File: config.mk
export PLATFORM = asap7
export DESIGN_NAME = speed_regulator_flat
export DESIGN_NICKNAME = d
export VERILOG_FILES = /design/src/rtl/speed_regulator_if.sv /design/src/rtl/speed_regulator.sv /design/src/flat_wrapper.sv
export SDC_FILE = /design/constraint.sdc
export NUM_CORES = 1
export LEC_CHECK = 0
export ABC_AREA = 1
export ABC_CLOCK_PERIOD_IN_PS = 830
export BUFFER_PORTS_ARGS = -buffer_cell BUFx2_ASAP7_75t_R
export CAP_MARGIN = 20
export CORE_ASPECT_RATIO = 0.75
export CORE_MARGIN = 3
export CORE_UTILIZATION = 42
export CORNER = BC
export DETAILED_ROUTE_END_ITERATION = 10
export GPL_ROUTABILITY_DRIVEN = 0
export SLEW_MARGIN = 20
export SYNTH_ARGS = -nofsm -noshare
export SYNTH_HDL_FRONTEND = slang
export SYNTH_SLANG_ARGS = --single-unit
File: constraint.sdc
# times in ps, capacitances in fF
create_clock -name clk -period 830 [get_ports clk]
set_clock_uncertainty 15 [all_clocks]
set_input_delay 41.5 -clock clk [delete_from_list [all_inputs] [get_ports clk]]
set_output_delay 41.5 -clock clk [all_outputs]
set_load 1 [all_outputs]
File: src/rtl/speed_regulator_if.sv
// Command/feedback bundle between the speed regulator and its drive channel.
// The slave side is the regulator; the master side supplies target and
// encoder count and consumes the PWM command.
interface speed_regulator_if;
   logic               En;
   logic signed [15:0] Target;
   logic [31:0]        Count;
   logic               Dir;
   logic [31:0]        HiCount;
   logic [31:0]        LoCount;
   logic signed [15:0] Speed;
   logic               SampleValid;

   modport master (
      output En, Target, Count,
      input  Dir, HiCount, LoCount, Speed, SampleValid
   );

   modport slave (
      input  En, Target, Count,
      output Dir, HiCount, LoCount, Speed, SampleValid
   );
endinterface

File: src/rtl/speed_regulator.sv
// Closed-loop speed regulator for one drive channel.
// Differentiates the encoder count once per sample period, runs a PI loop
// against the commanded target and produces Dir/HiCount/LoCount PWM command.
//
//   state   | meaning
//   --------+----------------------------------------------------------
//   S_IDLE  | waiting for the sample tick (first tick only primes)
//   S_DELTA | measure count delta, saturate into Speed
//   S_ERR   | err = Target - Speed
//   S_PI    | integrator update, PI output, drive command registered
//   S_OUT   | SampleValid high for this single cycle
module speed_regulator #(
   parameter int SAMPLE_CYCLES = 100000,
   parameter int PWM_PERIOD    = 1000,
   parameter int KP            = 4,
   parameter int KI            = 1,
   parameter int GAIN_SHIFT    = 2,
   parameter int INT_LIMIT     = 4000
) (
   input logic              clk,
   input logic              rst,
   speed_regulator_if.slave bus
);

   localparam int TW = (SAMPLE_CYCLES > 1) ? $clog2(SAMPLE_CYCLES) : 1;
   localparam int AW = 48;

   localparam logic [2:0] S_IDLE  = 3'd0;
   localparam logic [2:0] S_DELTA = 3'd1;
   localparam logic [2:0] S_ERR   = 3'd2;
   localparam logic [2:0] S_PI    = 3'd3;
   localparam logic [2:0] S_OUT   = 3'd4;

   localparam logic [TW-1:0]        C_TERM  = TW'(SAMPLE_CYCLES - 1);
   localparam logic signed [AW-1:0] C_KP    = AW'(KP);
   localparam logic signed [AW-1:0] C_KI    = AW'(KI);
   localparam logic signed [AW-1:0] C_LIM   = AW'(INT_LIMIT);
   localparam logic signed [AW-1:0] C_PWM   = AW'(PWM_PERIOD);
   localparam logic [31:0]          C_PWM32 = 32'(PWM_PERIOD);

   logic [TW-1:0]        r_timer;
   logic [31:0]          r_prev;
   logic                 r_primed;
   logic [2:0]           r_state;
   logic signed [15:0]   r_speed;
   logic signed [16:0]   r_err;
   logic signed [AW-1:0] r_integ;
   logic                 r_dir;
   logic [31:0]          r_hi;
   logic [31:0]          r_lo;
   logic                 r_valid;

   logic                 w_tick;
   logic signed [31:0]   w_delta;
   logic signed [15:0]   w_speed_sat;
   logic signed [16:0]   w_err_now;
   logic signed [AW-1:0] w_err_x;
   logic signed [AW-1:0] w_isum;
   logic signed [AW-1:0] w_integ_new;
   logic signed [AW-1:0] w_sum;
   logic signed [AW-1:0] w_shift;
   logic signed [AW-1:0] w_u;
   logic                 w_neg;
   logic [31:0]          w_mag;

   assign w_tick = (r_timer == C_TERM);

   // Modular 32-bit difference handles encoder wrap; then clip to 16 bits.
   assign w_delta     = bus.Count - r_prev;
   assign w_speed_sat = (w_delta > 32'sd32767)  ? 16'sh7FFF :
                        (w_delta < -32'sd32768) ? 16'sh8000 :
                        w_delta[15:0];

   assign w_err_now = {bus.Target[15], bus.Target} - {r_speed[15], r_speed};
   assign w_err_x   = {{(AW-17){r_err[16]}}, r_err};

   assign w_isum      = r_integ + w_err_x * C_KI;
   assign w_integ_new = (w_isum > C_LIM)  ? C_LIM :
                        (w_isum < -C_LIM) ? -C_LIM : w_isum;

   // Arithmetic shift floors toward minus infinity, then clip to full scale.
   assign w_sum   = w_err_x * C_KP + w_integ_new;
   assign w_shift = w_sum >>> GAIN_SHIFT;
   assign w_u     = (w_shift > C_PWM)  ? C_PWM :
                    (w_shift < -C_PWM) ? -C_PWM : w_shift;
   assign w_neg   = (w_u < 0);
   assign w_mag   = w_neg ? 32'(-w_u) : 32'(w_u);

   // Free-running sample timer, independent of the enable.
   always_ff @(posedge clk or negedge rst) begin
      if (!rst) begin
         r_timer <= '0;
      end else if (w_tick) begin
         r_timer <= '0;
      end else begin
         r_timer <= r_timer + TW'(1);
      end
   end

   // Measurement / PI pipeline; a low enable overrides drive and integrator.
   always_ff @(posedge clk or negedge rst) begin
      if (!rst) begin
         r_prev   <= '0;
         r_primed <= 1'b0;
         r_state  <= S_IDLE;
         r_speed  <= '0;
         r_err    <= '0;
         r_integ  <= '0;
         r_dir    <= 1'b1;
         r_hi     <= '0;
         r_lo     <= C_PWM32;
         r_valid  <= 1'b0;
      end else begin
         r_valid <= 1'b0;
         case (r_state)
            S_IDLE: begin
               if (w_tick) begin
                  if (r_primed) begin
                     r_state <= S_DELTA;
                  end else begin
                     r_prev   <= bus.Count;
                     r_primed <= 1'b1;
                  end
               end
            end
            S_DELTA: begin
               r_prev  <= bus.Count;
               r_speed <= w_speed_sat;
               r_state <= bus.En ? S_ERR : S_IDLE;
            end
            S_ERR: begin
               r_err   <= w_err_now;
               r_state <= S_PI;
            end
            S_PI: begin
               r_integ <= w_integ_new;
               r_dir   <= ~w_neg;
               r_hi    <= w_mag;
               r_lo    <= C_PWM32 - w_mag;
               r_valid <= 1'b1;
               r_state <= S_OUT;
            end
            S_OUT: begin
               r_state <= S_IDLE;
            end
            default: begin
               r_state <= S_IDLE;
            end
         endcase

         if (!bus.En) begin
            r_integ <= '0;
            r_dir   <= 1'b1;
            r_hi    <= '0;
            r_lo    <= C_PWM32;
            r_valid <= 1'b0;
            if ((r_state == S_ERR) || (r_state == S_PI) || (r_state == S_OUT)) begin
               r_state <= S_IDLE;
            end
         end
      end
   end

   assign bus.Dir         = r_dir;
   assign bus.HiCount     = r_hi;
   assign bus.LoCount     = r_lo;
   assign bus.Speed       = r_speed;
   assign bus.SampleValid = r_valid;

endmodule

File: src/flat_wrapper.sv
// flat-port wrapper written by rule: the top's interface ports become plain ports
module speed_regulator_flat 
#(
   parameter int SAMPLE_CYCLES = 100000,
   parameter int PWM_PERIOD    = 1000,
   parameter int KP            = 4,
   parameter int KI            = 1,
   parameter int GAIN_SHIFT    = 2,
   parameter int INT_LIMIT     = 4000
)
  (clk, rst, bus_En, bus_Target, bus_Count, bus_Dir, bus_HiCount, bus_LoCount, bus_Speed, bus_SampleValid);
  speed_regulator_if bus_i ();
  input logic clk;
  input logic rst;
  input wire logic [$bits(bus_i.En)-1:0] bus_En;
  input wire logic [$bits(bus_i.Target)-1:0] bus_Target;
  input wire logic [$bits(bus_i.Count)-1:0] bus_Count;
  output wire logic [$bits(bus_i.Dir)-1:0] bus_Dir;
  output wire logic [$bits(bus_i.HiCount)-1:0] bus_HiCount;
  output wire logic [$bits(bus_i.LoCount)-1:0] bus_LoCount;
  output wire logic [$bits(bus_i.Speed)-1:0] bus_Speed;
  output wire logic [$bits(bus_i.SampleValid)-1:0] bus_SampleValid;
  assign bus_i.En = bus_En;
  assign bus_i.Target = bus_Target;
  assign bus_i.Count = bus_Count;
  assign bus_Dir = bus_i.Dir;
  assign bus_HiCount = bus_i.HiCount;
  assign bus_LoCount = bus_i.LoCount;
  assign bus_Speed = bus_i.Speed;
  assign bus_SampleValid = bus_i.SampleValid;
  speed_regulator #(.SAMPLE_CYCLES(SAMPLE_CYCLES), .PWM_PERIOD(PWM_PERIOD), .KP(KP), .KI(KI), .GAIN_SHIFT(GAIN_SHIFT), .INT_LIMIT(INT_LIMIT)) u_core (.clk(clk), .rst(rst), .bus(bus_i));
endmodule
### Yosys cells after proc, flatten, opt, wreduce, memory -nomap -nowiden

Cells that the tools add are included.

* bits in read-only memories: 0
* output and inout port bits: 82
* bits in latches: 0
* logic and storage cells: 67
* memories kept: 0
* register bits after elaboration: 200
* input port bits: 51
* RAM bits: 0

* multiply operators: 0
* divide/modulo/power cells: 0
* equality and inequality tests: 8
* shifts and indexed selects: 0
* add/sub/neg operators: 7
* bitwise logic cells: 1
* mux-type cells: 27
* order comparisons: 7
* reduce and logical (&&, ||, !) cells: 6

Operators with widths (count)
* two-way mux 48 bit: 6
* two-way mux 32 bit: 7
* one-hot mux 32 bit (2 select lines): 1
* adder 19 x 48 -> 48 bit: 1
* adder 48 x 17 -> 48 bit: 1
* > comparator 48 x 13 -> 1 bit, second input constant: 1
* less-than comparator 48 x 1 -> 1 bit, second input constant: 1
* less-than comparator 48 x 13 -> 1 bit, second input constant: 1
* > comparator 46 x 11 -> 1 bit, second input constant: 1
* less-than comparator 46 x 11 -> 1 bit, second input constant: 1
* > comparator 32 x 16 -> 1 bit, second input constant: 1
* less-than comparator 32 x 16 -> 1 bit, second input constant: 1
* two-way mux 16 bit: 2
* negation 32 bit: 1
* subtractor 10 x 32 -> 32 bit, first input constant: 1
* subtractor 32 bit: 1
* adder 17 x 1 -> 17 bit, second input constant: 1
* == test 17 bit, second input constant: 1
* two-way mux 17 bit: 1
* subtractor 16 x 16 -> 17 bit: 1
* two-way mux 3 bit: 4
* one-hot mux 3 bit (4 select lines): 1
* == test 3 x 2 -> 1 bit, second input constant: 2
* two-way mux 1 bit: 4
* other kinds (11): 13

### Logic depth before layout (Yosys ltp)

Gate-level depths: netlist (run 1).

* depth in word-level cells: 13
* depth in mapped cells: 48
* depth with buffers taken out: 46

### Least setup slack after synthesis (run 1)

Ideal clock, no wire load.

* path kind: register -> register
* start point: register u_core.r_integ[36]
* end point: register u_core.r_lo[7], in the netlist u_core.bus.LoCount[7]
* data arrival time: 820.4 ps
* required time: 800.0 ps
* path slack: -20.4 ps
* cell stages (with the launch flop): 46
* period minus slack after synthesis: 850.4 ps
* buffers on the path: 3
* library setup time: 15.0 ps
* path through: DFFASRHQNx1 BUFx6f INVx1 AO21x1 AOI21x1 OAI21x1 AOI21x1 AO21x1 BUFx2 INVx1 FAx1 NAND2x1 NOR2x1 INVx1 NOR2x1 NAND2x1 NOR3x1 NAND3x1 [10 not listed] INVx2 NOR2x1 AOI21x1 XOR2x2 NAND2x2 NOR2x1 AOI21x1 NAND2x1 OAI21x1 NAND2x1 NAND2x2 NOR2x2 INVx2 OAI21x1 NAND2x2 NAND2x1 AO21x1 AOI21x1

* longest elaborated chain between the ends: 13
* elaborated cells between the ends (all ways): 16
* those cells by class: add/sub (4); order compare (5); mux (7)

RTL lines
* start, declared: line speed_regulator.sv:47 `logic signed [AW-1:0] r_integ;`
* start signal, assigned: line speed_regulator.sv:136 `r_integ <= w_integ_new;`
* adder 48 x 17 -> 48 bit *: line speed_regulator.sv:77 `assign w_isum = r_integ + w_err_x * C_KI;`
* less-than comparator 48 x 13 -> 1 bit: line speed_regulator.sv:79 `(w_isum < -C_LIM) ? -C_LIM : w_isum;`
* two-way mux 48 bit: line speed_regulator.sv:79
* two-way mux 48 bit *: line speed_regulator.sv:78 `assign w_integ_new = (w_isum > C_LIM) ? C_LIM :`
* adder 19 x 48 -> 48 bit *: line speed_regulator.sv:82 `assign w_sum = w_err_x * C_KP + w_integ_new;`
* less-than comparator 46 x 11 -> 1 bit: line speed_regulator.sv:85 `(w_shift < -C_PWM) ? -C_PWM : w_shift;`
* two-way mux 48 bit: line speed_regulator.sv:85
* two-way mux 48 bit *: line speed_regulator.sv:84 `assign w_u = (w_shift > C_PWM) ? C_PWM :`
* less-than comparator 48 x 1 -> 1 bit or negation 32 bit (tied branches): line speed_regulator.sv:86, speed_regulator.sv:87
* two-way mux 32 bit *: line speed_regulator.sv:87 `assign w_mag = w_neg ? 32'(-w_u) : 32'(w_u);`
* subtractor 10 x 32 -> 32 bit *: line speed_regulator.sv:139 `r_lo <= C_PWM32 - w_mag;`
* two-way mux 32 bit *: line speed_regulator.sv:115 `case (r_state)`
* two-way mux 32 bit *: line speed_regulator.sv:151 `if (!bus.En) begin`
* end signal, assigned: line speed_regulator.sv:139
* end, declared: line speed_regulator.sv:50 `logic [31:0] r_lo;`

Mark *: on every way between the ends. The rest lies on a longest branch, timed or not. The select of a mux whose other input is x is not followed.
A chain may end at the register's enable or synchronous reset.

### Worst setup path in the final report (run 1)

* start point: register u_core.r_integ[7]
* end point: register u_core.r_lo[5], in the netlist u_core.bus.LoCount[5]

Same word-level chain as after synthesis.

==> summary.md, run 1 <==
| Metric | Value |
|---|---|
| Slowest cell on crit path | DFFASRHQNx1 |
| CTS max path bufs | 2 |
| Design Area, Final | 214.7 um^2 |
| Hold path cells | 4 |
| DRT Pass-1 Iters | 4 |
| RR Endpoint | u_core.bus.LoCount[5]$_DFFE_PN1P_ |
| Fin nets | 1905 |
| DP HPWL | 3.559 mm |
| Core area | ~430 um^2 |
| Pwr dens | 3022 mW/mm^2 |
| Die area | 733.3 um^2 |
| Worst vdd ir | 1.466 mV |
| DR WL M3 | 2.051 mm |
| Synth warn | 1 |
| Initial Util | 0.4299 |
| WL final | ~4.3 mm |
| R2R setup slack | 32 ps |
| Clock-pin slew on the worst setup and hold paths | 10 ps |
| Post-layout min period | 797.9 ps |
| All-Layer GR Usage | 0.07067 |
| Final Core Density | 0.4968 |
| Synth cell types | 45 |
| CP Capture Type | register |
| N_diodes | 0 |
| Worst rel slew slack | 0.2453 |
| Core Rows | 66 |
| Setup tns final | 0 ps |
| Pre-CTS WS | 15.64 ps |
| Status | finished clean |
| Fillers | ~2300 |
| Num CTS Buffers | 17 |
| CTS tree | done |
| Vias in the first global route | 12219 |
| Synth Flop Type | DFFASRHQNx1 |
| Placed insts | 1824 |
| Crit path buffers/inverters | 5 |
| Period utilization | 0.9613 |
| IO Pins | 133 |
| DR vias | 13418 |
| Worst Hold Launch | bus_Target[15] |
| # H-tree levels | 4 |
| Flops & latches, synth | 119 |
| CP startpoint kind | register |
| Port Buf Inserts | 88 |
| WL M4 | approximately 380 um |
| DRT M2 WL | between 1.5 and 2 mm |
| Worst skew pair latency | 64 ps |
| Clk sink count | 119 |
| Area delta synth->final | 15.56% |
| DR vias/cell | roughly 6.8 |
| Max-slew violation count | 0 |
| Critical Path Fanout Max | 8 |
| Drt drc | 0 |
| Die W | 30.28 um |
| Peak Freq | 1253 MHz |
| Worst Path Arrival | 828 ps |
| HP Class | primary input to register |
| Fin cells | 1963 |
| Leakage | 133.1 nW |
| Max Cap Viol | 0 |
| Crit Path Class | register to register |
| CP delay by family, top | simple AND/OR/NAND/NOR gates |
| WL/cell | 2.212 um |
| Syn Area/Cell | roughly 0.12 um^2 |
| CP max stage delay | 60 ps |
| CTS root buf | BUFx8 |
| Post-DP Area | 198.3 um^2 |
| Cells after Synth | approximately 1500 |
| Worst Hold Path EP | u_core.r_err[15]$_DFFE_PN0P_ |
| Critical Path RT | 860 ps |
| Worst setup margin | 32.10 ps |
| Final setup violation count | 0 |
| R2R Path Start | u_core.r_integ[7]$_DFFE_PN0P_ |
| Cells on worst reg2reg path | slightly above 40 |
| First-pass GRT wire length | around 6.7 mm |
| Grt ovf | 0 |
| Share of cells above drive strength 1 | 0.2987 |
| Async set-reset flop share out of synthesis | 1.000 |
| Slew @ Worst Pin | approximately 240 ps |
| 1st-iter DRT viols | roughly 190 |
| Final count of hold timing violations | 0 |
| DIE HEIGHT | approximately 24 um |
| Largest net degree at the start of global routing | between 90 and 100 |
| Post-route ant nets | 0 |
| Pwr Total | 0.6488 mW |
| Cell Area, Synth | 185.8 um^2 |
| Hold Worst Slack | between 2 and 3 ps |
| Sequential fraction of the synthesis area | 0.2428 |
==> power breakdown <==
group          internal (mW)  switching (mW)
registers              0.136         0.00275
logic                 0.0671          0.0893
clock network          0.242           0.112
total                  0.445           0.204
==> registers in the layout, summed over array words and instances (netlist names), 3 cells and up <==
signal and count:
u_core.bus.HiCount 9, u_core.bus.LoCount 10, u_core.r_state 3, u_core.r_prev 32
u_core.r_integ 13, u_core.bus.Speed 16, u_core.r_timer 17, u_core.r_err 17
==> area by class of cell <==
class | instances | area (um^2) | share of cell area
Multi-Input combinational cell | 1065 | 123.5 | 0.5755
Tap cell | 132 | 3.849 | 0.01793
Clock buffer | 26 | 7.013 | 0.03267
Sequential cell | 119 | 45.11 | 0.2101
Clock inverter | 4 | 0.3499 | 0.001630
Timing Repair Buffer | 221 | 17.23 | 0.08028
Tie cell | 163 | 7.130 | 0.03321
Inverter | 233 | 10.44 | 0.04863
==> layer usage <==
| metal | vias to the layer above | part of all wire | GRT usage |
|---|---|---|---|
| M7 | - | 0 | 0 |
| M6 | 0 | 0 | 0 |
| M5 | 0 | 0.039 | 0.01962 |
| M4 | 122 | 0.086 | 0.02264 |
| M3 | 602 | 0.47 | 0.1375 |
| M2 | 7503 | 0.40 | 0.1634 |
| M1 | 5191 | - | - |
==> worst register-to-register path: cells and delay by family (launching register included) <==
kind                       cells  stage delay, ps
adders and majority gates      2              77
AOI/OAI and AO/OA             13             241
xor gates and xnor gates       1              29
and+or+nand+nor               20             297
DFF                            1              60
buffers and inverters          5              63
==> cell usage after synthesis (all sizes together), types with 3 or more instances <==
cell type,number,share of area
OR3,6,0.0028
AO22,15,0.011
FA,34,0.037
AND3,42,0.020
NAND2,157,0.081
MAJ,13,0.0092
NOR2,186,0.090
NOR3,15,0.013
OR4,9,0.0049
AOI22,13,0.010
AOI21,83,0.052
AO21,102,0.048
AND5,5,0.0031
OR5,3,0.0019
XOR2,103,0.089
OAI22,18,0.014
OA22,6,0.0047
OAI21,90,0.057
NAND3,30,0.027
INV,233,0.056
AND4,3,0.0016
XNOR2,42,0.036
BUF,85,0.038
AO32,6,0.0038
DFFASRHQN,119,0.24
AND2,53,0.025
OA21,19,0.010
==> how the worst max path moves through the flow <==
| stage | start | to | slack [ps] | cells past startpoint |
|---|---|---|---|---|
| finish | u_core.r_integ[7]$_DFFE_PN0P_ | u_core.bus.LoCount[5]$_DFFE_PN1P_ | 32 | 41 |
| global route | u_core.r_integ[0]$_DFFE_PN0P_ | u_core.bus.LoCount[5]$_DFFE_PN1P_ | -1 | 43 |
| CTS | u_core.r_err[5]$_DFFE_PN0P_ | u_core.bus.LoCount[5]$_DFFE_PN1P_ | 13 | 40 |
| detailed placement | u_core.r_err[5]$_DFFE_PN0P_ | u_core.bus.LoCount[5]$_DFFE_PN1P_ | 16 | 40 |
| global placement | u_core.r_err[5]$_DFFE_PN0P_ | u_core.bus.LoCount[5]$_DFFE_PN1P_ | 23 | 41 |
| floorplan | u_core.r_integ[36]$_DFFE_PN0P_ | u_core.bus.LoCount[5]$_DFFE_PN1P_ | 0.2 | 43 |
==> cell usage in the layout (no fill, tap or decap), types with 3 or more instances in the layout <==
cell,count
OAI21x1,90
AND4x1,3
NAND3x2,3
NAND2x2,22
OR4x1,9
NOR3x1,15
NOR2x1,175
INVx1,216
AND3x1,42
OA22x2,6
TIELOx1,44
XNOR2x2,42
AO32x1,6
DFFASRHQNx1,119
BUFx8,5
MAJx2,13
XOR2x2,101
AOI21x1,83
FAx1,34
OA21x2,19
OAI22x1,18
NAND2x1,135
TIEHIx1,119
AO22x1,15
AOI22x1,13
BUFx6f,5
INVx2,17
BUFx12,4
AO21x1,99
NOR2x2,11
BUFx2,165
NAND3x1,27
AO21x2,3
OR5x1,3
AND5x1,5
BUFx3,52
AND2x2,53
BUFx16f,16
OR3x1,6
==> what timing repair did <==
item / 4_1_cts / 5_1_grt
setup buffers: 0 / 32
hold buffers: 77 / 0
endpoints found under the hold margin: 67 / 0
setup endpoints to repair: 0 / 10
gates resized for setup: 0 / 8
==> kinds of logic after synthesis <==
family                     count (synthesis)  synth area share
and+or+nand+nor                          511            0.2710
buffers and inverters                    318           0.09379
other                                      2         0.0004709
AOI/OAI and AO/OA                        362            0.2200
adders and majority gates                 47           0.04654
xor gates and xnor gates                 145            0.1253
DFF                                      119            0.2428
No activity file was read; power rests on OpenSTA's default activity.
==> run 2: changes to the inputs <==
- HOLD_SLACK_MARGIN: unset -> 6.0
- SKIP_CTS_REPAIR_TIMING: unset -> 1
==> run 2 against run 1 <==
  * Register-to-register slack about the same
  * Hold slack better by 3.6 ps
  * Non-clock buffer count is 19 higher
  * Cell count rose by 0.97%
  * Power is essentially flat
  * Fmax hardly changed
  * Critical path depth did not move
  * Via count is 1.4% higher
  * Critical endpoint unchanged
  * Largest power group unchanged
==> summary.md, run 2 (synthesis gave the netlist of run 1 again) <==
| Metric | Value |
|---|---|
| Max-slew violation count | 0 (unchanged) |
| Cells on worst reg2reg path | 41 (unchanged) |
| Drt drc | 0 (unchanged) |
| WL/cell | 2.202 um (-0.46%) |
| Reg area | 45.11 um^2 (unchanged) |
| Area delta synth->final | 16.30% |
| Switching Fraction | 0.3140 (about the same) |
| Placed insts | 1824 (unchanged) |
| Pwr Total | 0.6491 mW (about the same) |
| Post-route ant nets | 0 (unchanged) |
| Design Area, Final | 216.0 um^2 (+0.65%) |
| R2R setup slack | 31 ps (about the same) |
| All-Layer GR Usage | 0.06951 (-0.001165) |
| HP Class | primary input to register |
| Internal power | 0.4451 mW (about the same) |
| Most frequent cells in the layout | INVx1, BUFx2, NOR2x1 |
| Share of cells above drive strength 1 | 0.3059 (+0.007202) |
| Die W | 30.28 um (unchanged) |
| DR vias/cell | 6.866 (+0.44%) |
| Psw | 0.2038 mW (+0.13%) |
| Fillers | 2283 (+0.48%) |
| Setup tns final | 0 ps (unchanged) |
| Leakage | 134.4 nW (+0.97%) |
| CP Capture Type | register |
| Critical Path Fanout Max | 8 (unchanged) |
| Grt ovf | 0 (unchanged) |
| Commonest non-fill, non-tap cell in the layout | INVx1 |
| Core Rows | 66 (unchanged) |
| Vias in the first global route | 11839 (-3.1%) |
| Peak Freq | 1252 MHz (about the same) |
| Slew @ Worst Pin | 277.3 ps (+35.77 ps) |
| Pwr dens | 3005 mW/mm^2 (-0.59%) |
| Power share of the clock group | 0.545 (about the same) |
| CP startpoint kind | register |
| Regs by FF count | u_core.r_prev (32), u_core.r_err (17), u_core.r_timer (17) |
| Seq pwr share | 0.214 (about the same) |
| DR vias | 13608 (+1.4%) |
| Worst Hold Launch | bus_Count[12] |
| Hold path cells | 4 (unchanged) |
| CTS max path bufs | 2 (unchanged) |
| Largest net degree at the start of global routing | 92 (unchanged) |
| DP HPWL | 3.559 mm (unchanged) |
| Slowest cell on crit path | DFFASRHQNx1 |
| Post-layout min period | 798.6 ps (+0.6528 ps) |
| Clock-pin slew on the worst setup and hold paths | 9 ps (about the same) |
| Initial Util | 0.4299 (unchanged) |
| Die area | 733.3 um^2 (unchanged) |
| Area of the multi-input gates | 123.5 um^2 (unchanged) |
| CP max stage delay | 60 ps (about the same) |
| Final Core Density | 0.5000 (+0.003206) |
| Worst Hold Path EP | u_core.r_prev[12]$_DFFE_PN0P_ |
| DIE HEIGHT | 24.21 um (unchanged) |
| Final count of hold timing violations | 0 (unchanged) |
| Biggest register | u_core.r_prev |
| Worst rel slew slack | 0.1336 (-0.1118) |
| CTS root buf | BUFx8 |
| Core area | 432.1 um^2 (unchanged) |
| N_diodes | 0 (unchanged) |
| R2R Path Start | u_core.r_integ[7]$_DFFE_PN0P_ |
| IO Pins | 133 (unchanged) |
| # H-tree levels | 4 (unchanged) |
| Num CTS Buffers | 17 (unchanged) |
| Max FFs per register | 32 (unchanged) |
| WL final | 4.365 mm (+0.51%) |
| Final setup violation count | 0 (unchanged) |
| DRT Pass-1 Iters | 3 (-1) |
| Fin cells | 1982 (+0.97%) |
| CTS tree | done |
| Worst vdd ir | 1.469 mV (+0.26%) |
| Period utilization | 0.9621 (about the same) |
| Clk sink count | 119 (unchanged) |
| RR Endpoint | u_core.bus.LoCount[5]$_DFFE_PN1P_ |
| Comb pwr share | 0.241 (about the same) |
| First-pass GRT wire length | 6.540 mm (-1.8%) |
| Port Buf Inserts | 88 (unchanged) |
| Crit Path Class | register to register |
| Fin nets | 1924 (+1.0%) |
| Max Cap Viol | 0 (unchanged) |
| 1st-iter DRT viols | 193 (+1.0%) |
| Critical Path RT | 860 ps (about the same) |
| Worst Path Arrival | 829 ps (about the same) |
| Post-DP Area | 198.3 um^2 (unchanged) |
| Worst skew pair latency | 64 ps (about the same) |
| Status | finished clean |
run 2: worst max-delay path by stage:
stage                              startpoint                                 to  cells after the start
5_1_grt         u_core.r_integ[0]$_DFFE_PN0P_  u_core.bus.LoCount[5]$_DFFE_PN1P_                     43
3_3_place_gp      u_core.r_err[5]$_DFFE_PN0P_  u_core.bus.LoCount[5]$_DFFE_PN1P_                     41
2_1_floorplan  u_core.r_integ[36]$_DFFE_PN0P_  u_core.bus.LoCount[5]$_DFFE_PN1P_                     43
6_report        u_core.r_integ[7]$_DFFE_PN0P_  u_core.bus.LoCount[5]$_DFFE_PN1P_                     41
3_5_place_dp      u_core.r_err[5]$_DFFE_PN0P_  u_core.bus.LoCount[5]$_DFFE_PN1P_                     40
4_1_cts           u_core.r_err[5]$_DFFE_PN0P_  u_core.bus.LoCount[5]$_DFFE_PN1P_                     40
run 2: layout make-up:
type / count / share of cell area
Clock inverter: 4 / 0.001620
Clock buffer: 26 / 0.03246
Tie cell: 163 / 0.03300
Multi-Input combinational cell: 1065 / 0.5718
Tap cell: 132 / 0.01782
Sequential cell: 119 / 0.2088
Timing Repair Buffer: 240 / 0.08618
Inverter: 233 / 0.04832
run 2: power by group through the flow:
stage / Clock, mW / Combinational [mW] / Sequential (mW)
after floorplan: 0 / 0.123 / 0.142
after global placement: 0 / 0.144 / 0.142
after detailed placement: 0 / 0.144 / 0.142
after CTS: 0.357 / 0.145 / 0.139
after global routing: 0.365 / 0.165 / 0.139
final: 0.354 / 0.157 / 0.139
run 2: metal layers:
layer,global-route usage,vias up,wire length [um]
M1,-,5229,-
M2,0.1621,7563,1743
M3,0.1325,681,2058
M4,0.02264,133,390
M5,0.02097,2,172
M6,0,0,0
M7,0,-,0
run 2: metrics by stage:
step | setup WS [ps] | hold slack [ps]
finish | 31.45 | 6.564
global route | -1.499 | 5.952
CTS | 12.95 | -26.33
detailed placement | 15.64 | 22.21
global placement | 23.24 | 21.84
floorplan | 0.2255 | 0.7083
run 2: worst max-delay path: cells and delay by family (launching register included):
family,cells,cell delay (ps)
buf+inv,5,62
flops,1,60
compound gates,13,237
simple gates,20,292
xor+xnor,1,29
fa+ha+maj,2,77
==> run 3: changes to the inputs <==
- CORE_UTILIZATION: 42 -> 55
- PLACE_DENSITY: unset -> 0.79
==> run 3 against run 2 <==
  * Critical path depth is 7 higher
  * Design area increased by 0.26%
  * Die area fell by 19%
  * Non-clock buffer count increased by 29
  * Wire length fell by 0.82%
  * Core utilization rose by 15 points
  * Combinational power about the same
  * Worst setup slack got worse by 13 ps
  * Sequential share of layout area fell by 0.053 points
  * Critical path type unchanged
  * Largest cell class unchanged
==> summary.md, run 3 (synthesis gave the netlist of run 1 again) <==
| Metric | Value |
|---|---|
| Biggest register | u_core.r_prev |
| WL final | 4.329 mm (-0.82%) |
| Commonest non-fill, non-tap cell in the layout | INVx1 |
| Worst vdd ir | 1.564 mV (+6.4%) |
| Area delta synth->final | 16.60% |
| Slowest cell on crit path | DFFASRHQNx1 |
| Fin cells | 1997 (+0.76%) |
| Largest net degree at the start of global routing | 65 (-29%) |
| Pre-CTS WS | 1.535 ps (-14.11 ps) |
| Clk sink count | 119 (unchanged) |
| CP max stage delay | 46 ps (-14 ps) |
| Placed insts | 1801 (-1.3%) |
| DRT Pass-1 Iters | 4 (+1) |
| Core area | 331.5 um^2 (-23%) |
| Most frequent cells in the layout | INVx1, BUFx2, NOR2x1 |
| Status | finished clean |
| Period utilization | 0.9778 (+0.01571) |
| Die area | 596.6 um^2 (-19%) |
| N_diodes | 0 (unchanged) |
| Regs by FF count | u_core.r_prev (32), u_core.r_err (17), u_core.r_timer (17) |
| DR vias | 13983 (+2.8%) |
| First-pass GRT wire length | 6.328 mm (-3.2%) |
| Max-slew violation count | 0 (unchanged) |
| Worst skew pair latency | 67 ps (+3 ps) |
| Worst rel slew slack | 0.4567 (+0.3231) |
| Port Buf Inserts | 88 (unchanged) |
| Max Cap Viol | 0 (unchanged) |
| Num CTS Buffers | 17 (unchanged) |
| CTS root buf | BUFx4 |
| Hold path cells | 5 (+1) |
| Worst Hold Path EP | u_core.r_err[15]$_DFFE_PN0P_ |
| CP startpoint kind | register |
| DIE HEIGHT | 21.92 um (-9.5%) |
| Post-layout min period | 811.6 ps (+13.04 ps) |
| DR vias/cell | 7.002 (+2.0%) |
| Drt drc | 0 (unchanged) |
| Crit Path Class | register to register |
| Final count of hold timing violations | 0 (unchanged) |
| Vias in the first global route | 12083 (+2.1%) |
| DP HPWL | 3.436 mm (-3.5%) |
| Worst Hold Launch | bus_Target[15] |
| CTS tree | done |
| Cells on worst reg2reg path | 48 (+17%) |
| Fin nets | 1953 (+1.5%) |
| Leakage | 137.1 nW (+2.0%) |
| Critical Path Fanout Max | 7 (-1) |
| HP Class | primary input to register |
| RR Endpoint | u_core.bus.LoCount[9]$_DFFE_PN1P_ |
| Initial Util | 0.5604 (+0.1304) |
| Critical Path RT | 863 ps (+3 ps) |
| Die W | 27.22 um (-10%) |
| WL/cell | 2.168 um (-1.6%) |
| Max FFs per register | 32 (unchanged) |
| # H-tree levels | 4 (unchanged) |
| Peak Freq | 1232 MHz (-1.6%) |
| Pwr dens | 2589 mW/mm^2 (-14%) |
| Worst setup margin | 18.41 ps (-13.04 ps) |
| Slew @ Worst Pin | 173.9 ps (-103.4 ps) |
| 1st-iter DRT viols | 295 (+53%) |
| CP Capture Type | register |
| Core Rows | 58 (-12%) |
| IO Pins | 133 (unchanged) |
| Share of cells above drive strength 1 | 0.3190 (+0.01303) |
| R2R setup slack | 18 ps (-13 ps) |
| CTS max path bufs | 2 (unchanged) |
| R2R Path Start | u_core.r_integ[36]$_DFFE_PN0P_ |
| Post-route ant nets | 0 (unchanged) |
| All-Layer GR Usage | 0.08150 (+0.01199) |
| Grt ovf | 0 (unchanged) |
| Final setup violation count | 0 (unchanged) |
| Worst Path Arrival | 845 ps (+16 ps) |
| Clock-pin slew on the worst setup and hold paths | 13 ps (+4 ps) |
run 3: cell types whose count changed in the layout (fill, tap and decap cells not counted), sizes merged:
cell,delta
INV,+4
BUF,+27
run 3: cell type report:
| class | count | area [um^2] |
|---|---|---|
| clock inverter | 8 | 0.6853 |
| sequential | 119 | 45.11 |
| fill | 1656 | 114.9 |
| tie | 163 | 7.130 |
| inverter | 233 | 10.45 |
| timing repair buffer | 269 | 21.53 |
| multi-input combinational | 1065 | 123.6 |
| clock buffer | 24 | 4.724 |
| tap | 116 | 3.383 |
run 3: critical path: cells and delay by family, from the launching register on:
| kind | cells | cell delay, ps |
|---|---|---|
| AOI/OAI and AO/OA | 14 | 229 |
| buffers and inverters | 10 | 142 |
| adders and majority gates | 1 | 45 |
| and+or+nand+nor | 23 | 304 |
| DFF | 1 | 46 |
run 3: worst max path at each step:
stage          depth (start not counted)                      startpoint                                end  slack [ps]
3_3_place_gp                          41     u_core.r_err[7]$_DFFE_PN0P_  u_core.bus.LoCount[5]$_DFFE_PN1P_          23
3_5_place_dp                          46   u_core.r_integ[0]$_DFFE_PN0P_  u_core.bus.LoCount[7]$_DFFE_PN1P_           2
4_1_cts                               46   u_core.r_integ[0]$_DFFE_PN0P_  u_core.bus.LoCount[7]$_DFFE_PN1P_          -3
6_report                              48  u_core.r_integ[36]$_DFFE_PN0P_  u_core.bus.LoCount[9]$_DFFE_PN1P_          18
5_1_grt                               48  u_core.r_integ[36]$_DFFE_PN0P_  u_core.bus.LoCount[9]$_DFFE_PN1P_          -8
2_1_floorplan                         43  u_core.r_integ[36]$_DFFE_PN0P_  u_core.bus.LoCount[5]$_DFFE_PN1P_         0.2
run 3: where the power goes:
| part | internal [mW] | switching [mW] |
|---|---|---|
| logic | 0.0671 | 0.0897 |
| clock network | 0.164 | 0.101 |
| registers | 0.136 | 0.00287 |
| total | 0.367 | 0.193 |
run 3: per-layer routing:
layer	wire, um	share of wire	vias up	GRT usage
M1	-	-	5287	-
M2	1394	0.32	7553	0.1811
M3	2175	0.50	998	0.1606
M4	603	0.14	141	0.03367
M5	156	0.036	4	0.02183
M6	0	0	0	0
M7	0	0	-	0
run 3: metrics by stage:
step                power, mW  TNS [ps]  instance area, um^2  hold WS (ps)    util
finish                 0.5607         0                216.6         7.514  0.6534
global placement       0.2834         0                197.2         21.97  0.5949
floorplan              0.2650         0                192.9        0.7083       -
detailed placement     0.2846         0                197.2         22.41  0.5949
global route           0.5759    -28.33                216.6         7.279  0.6534
CTS                    0.5483    -5.001                202.6        -26.78  0.6112
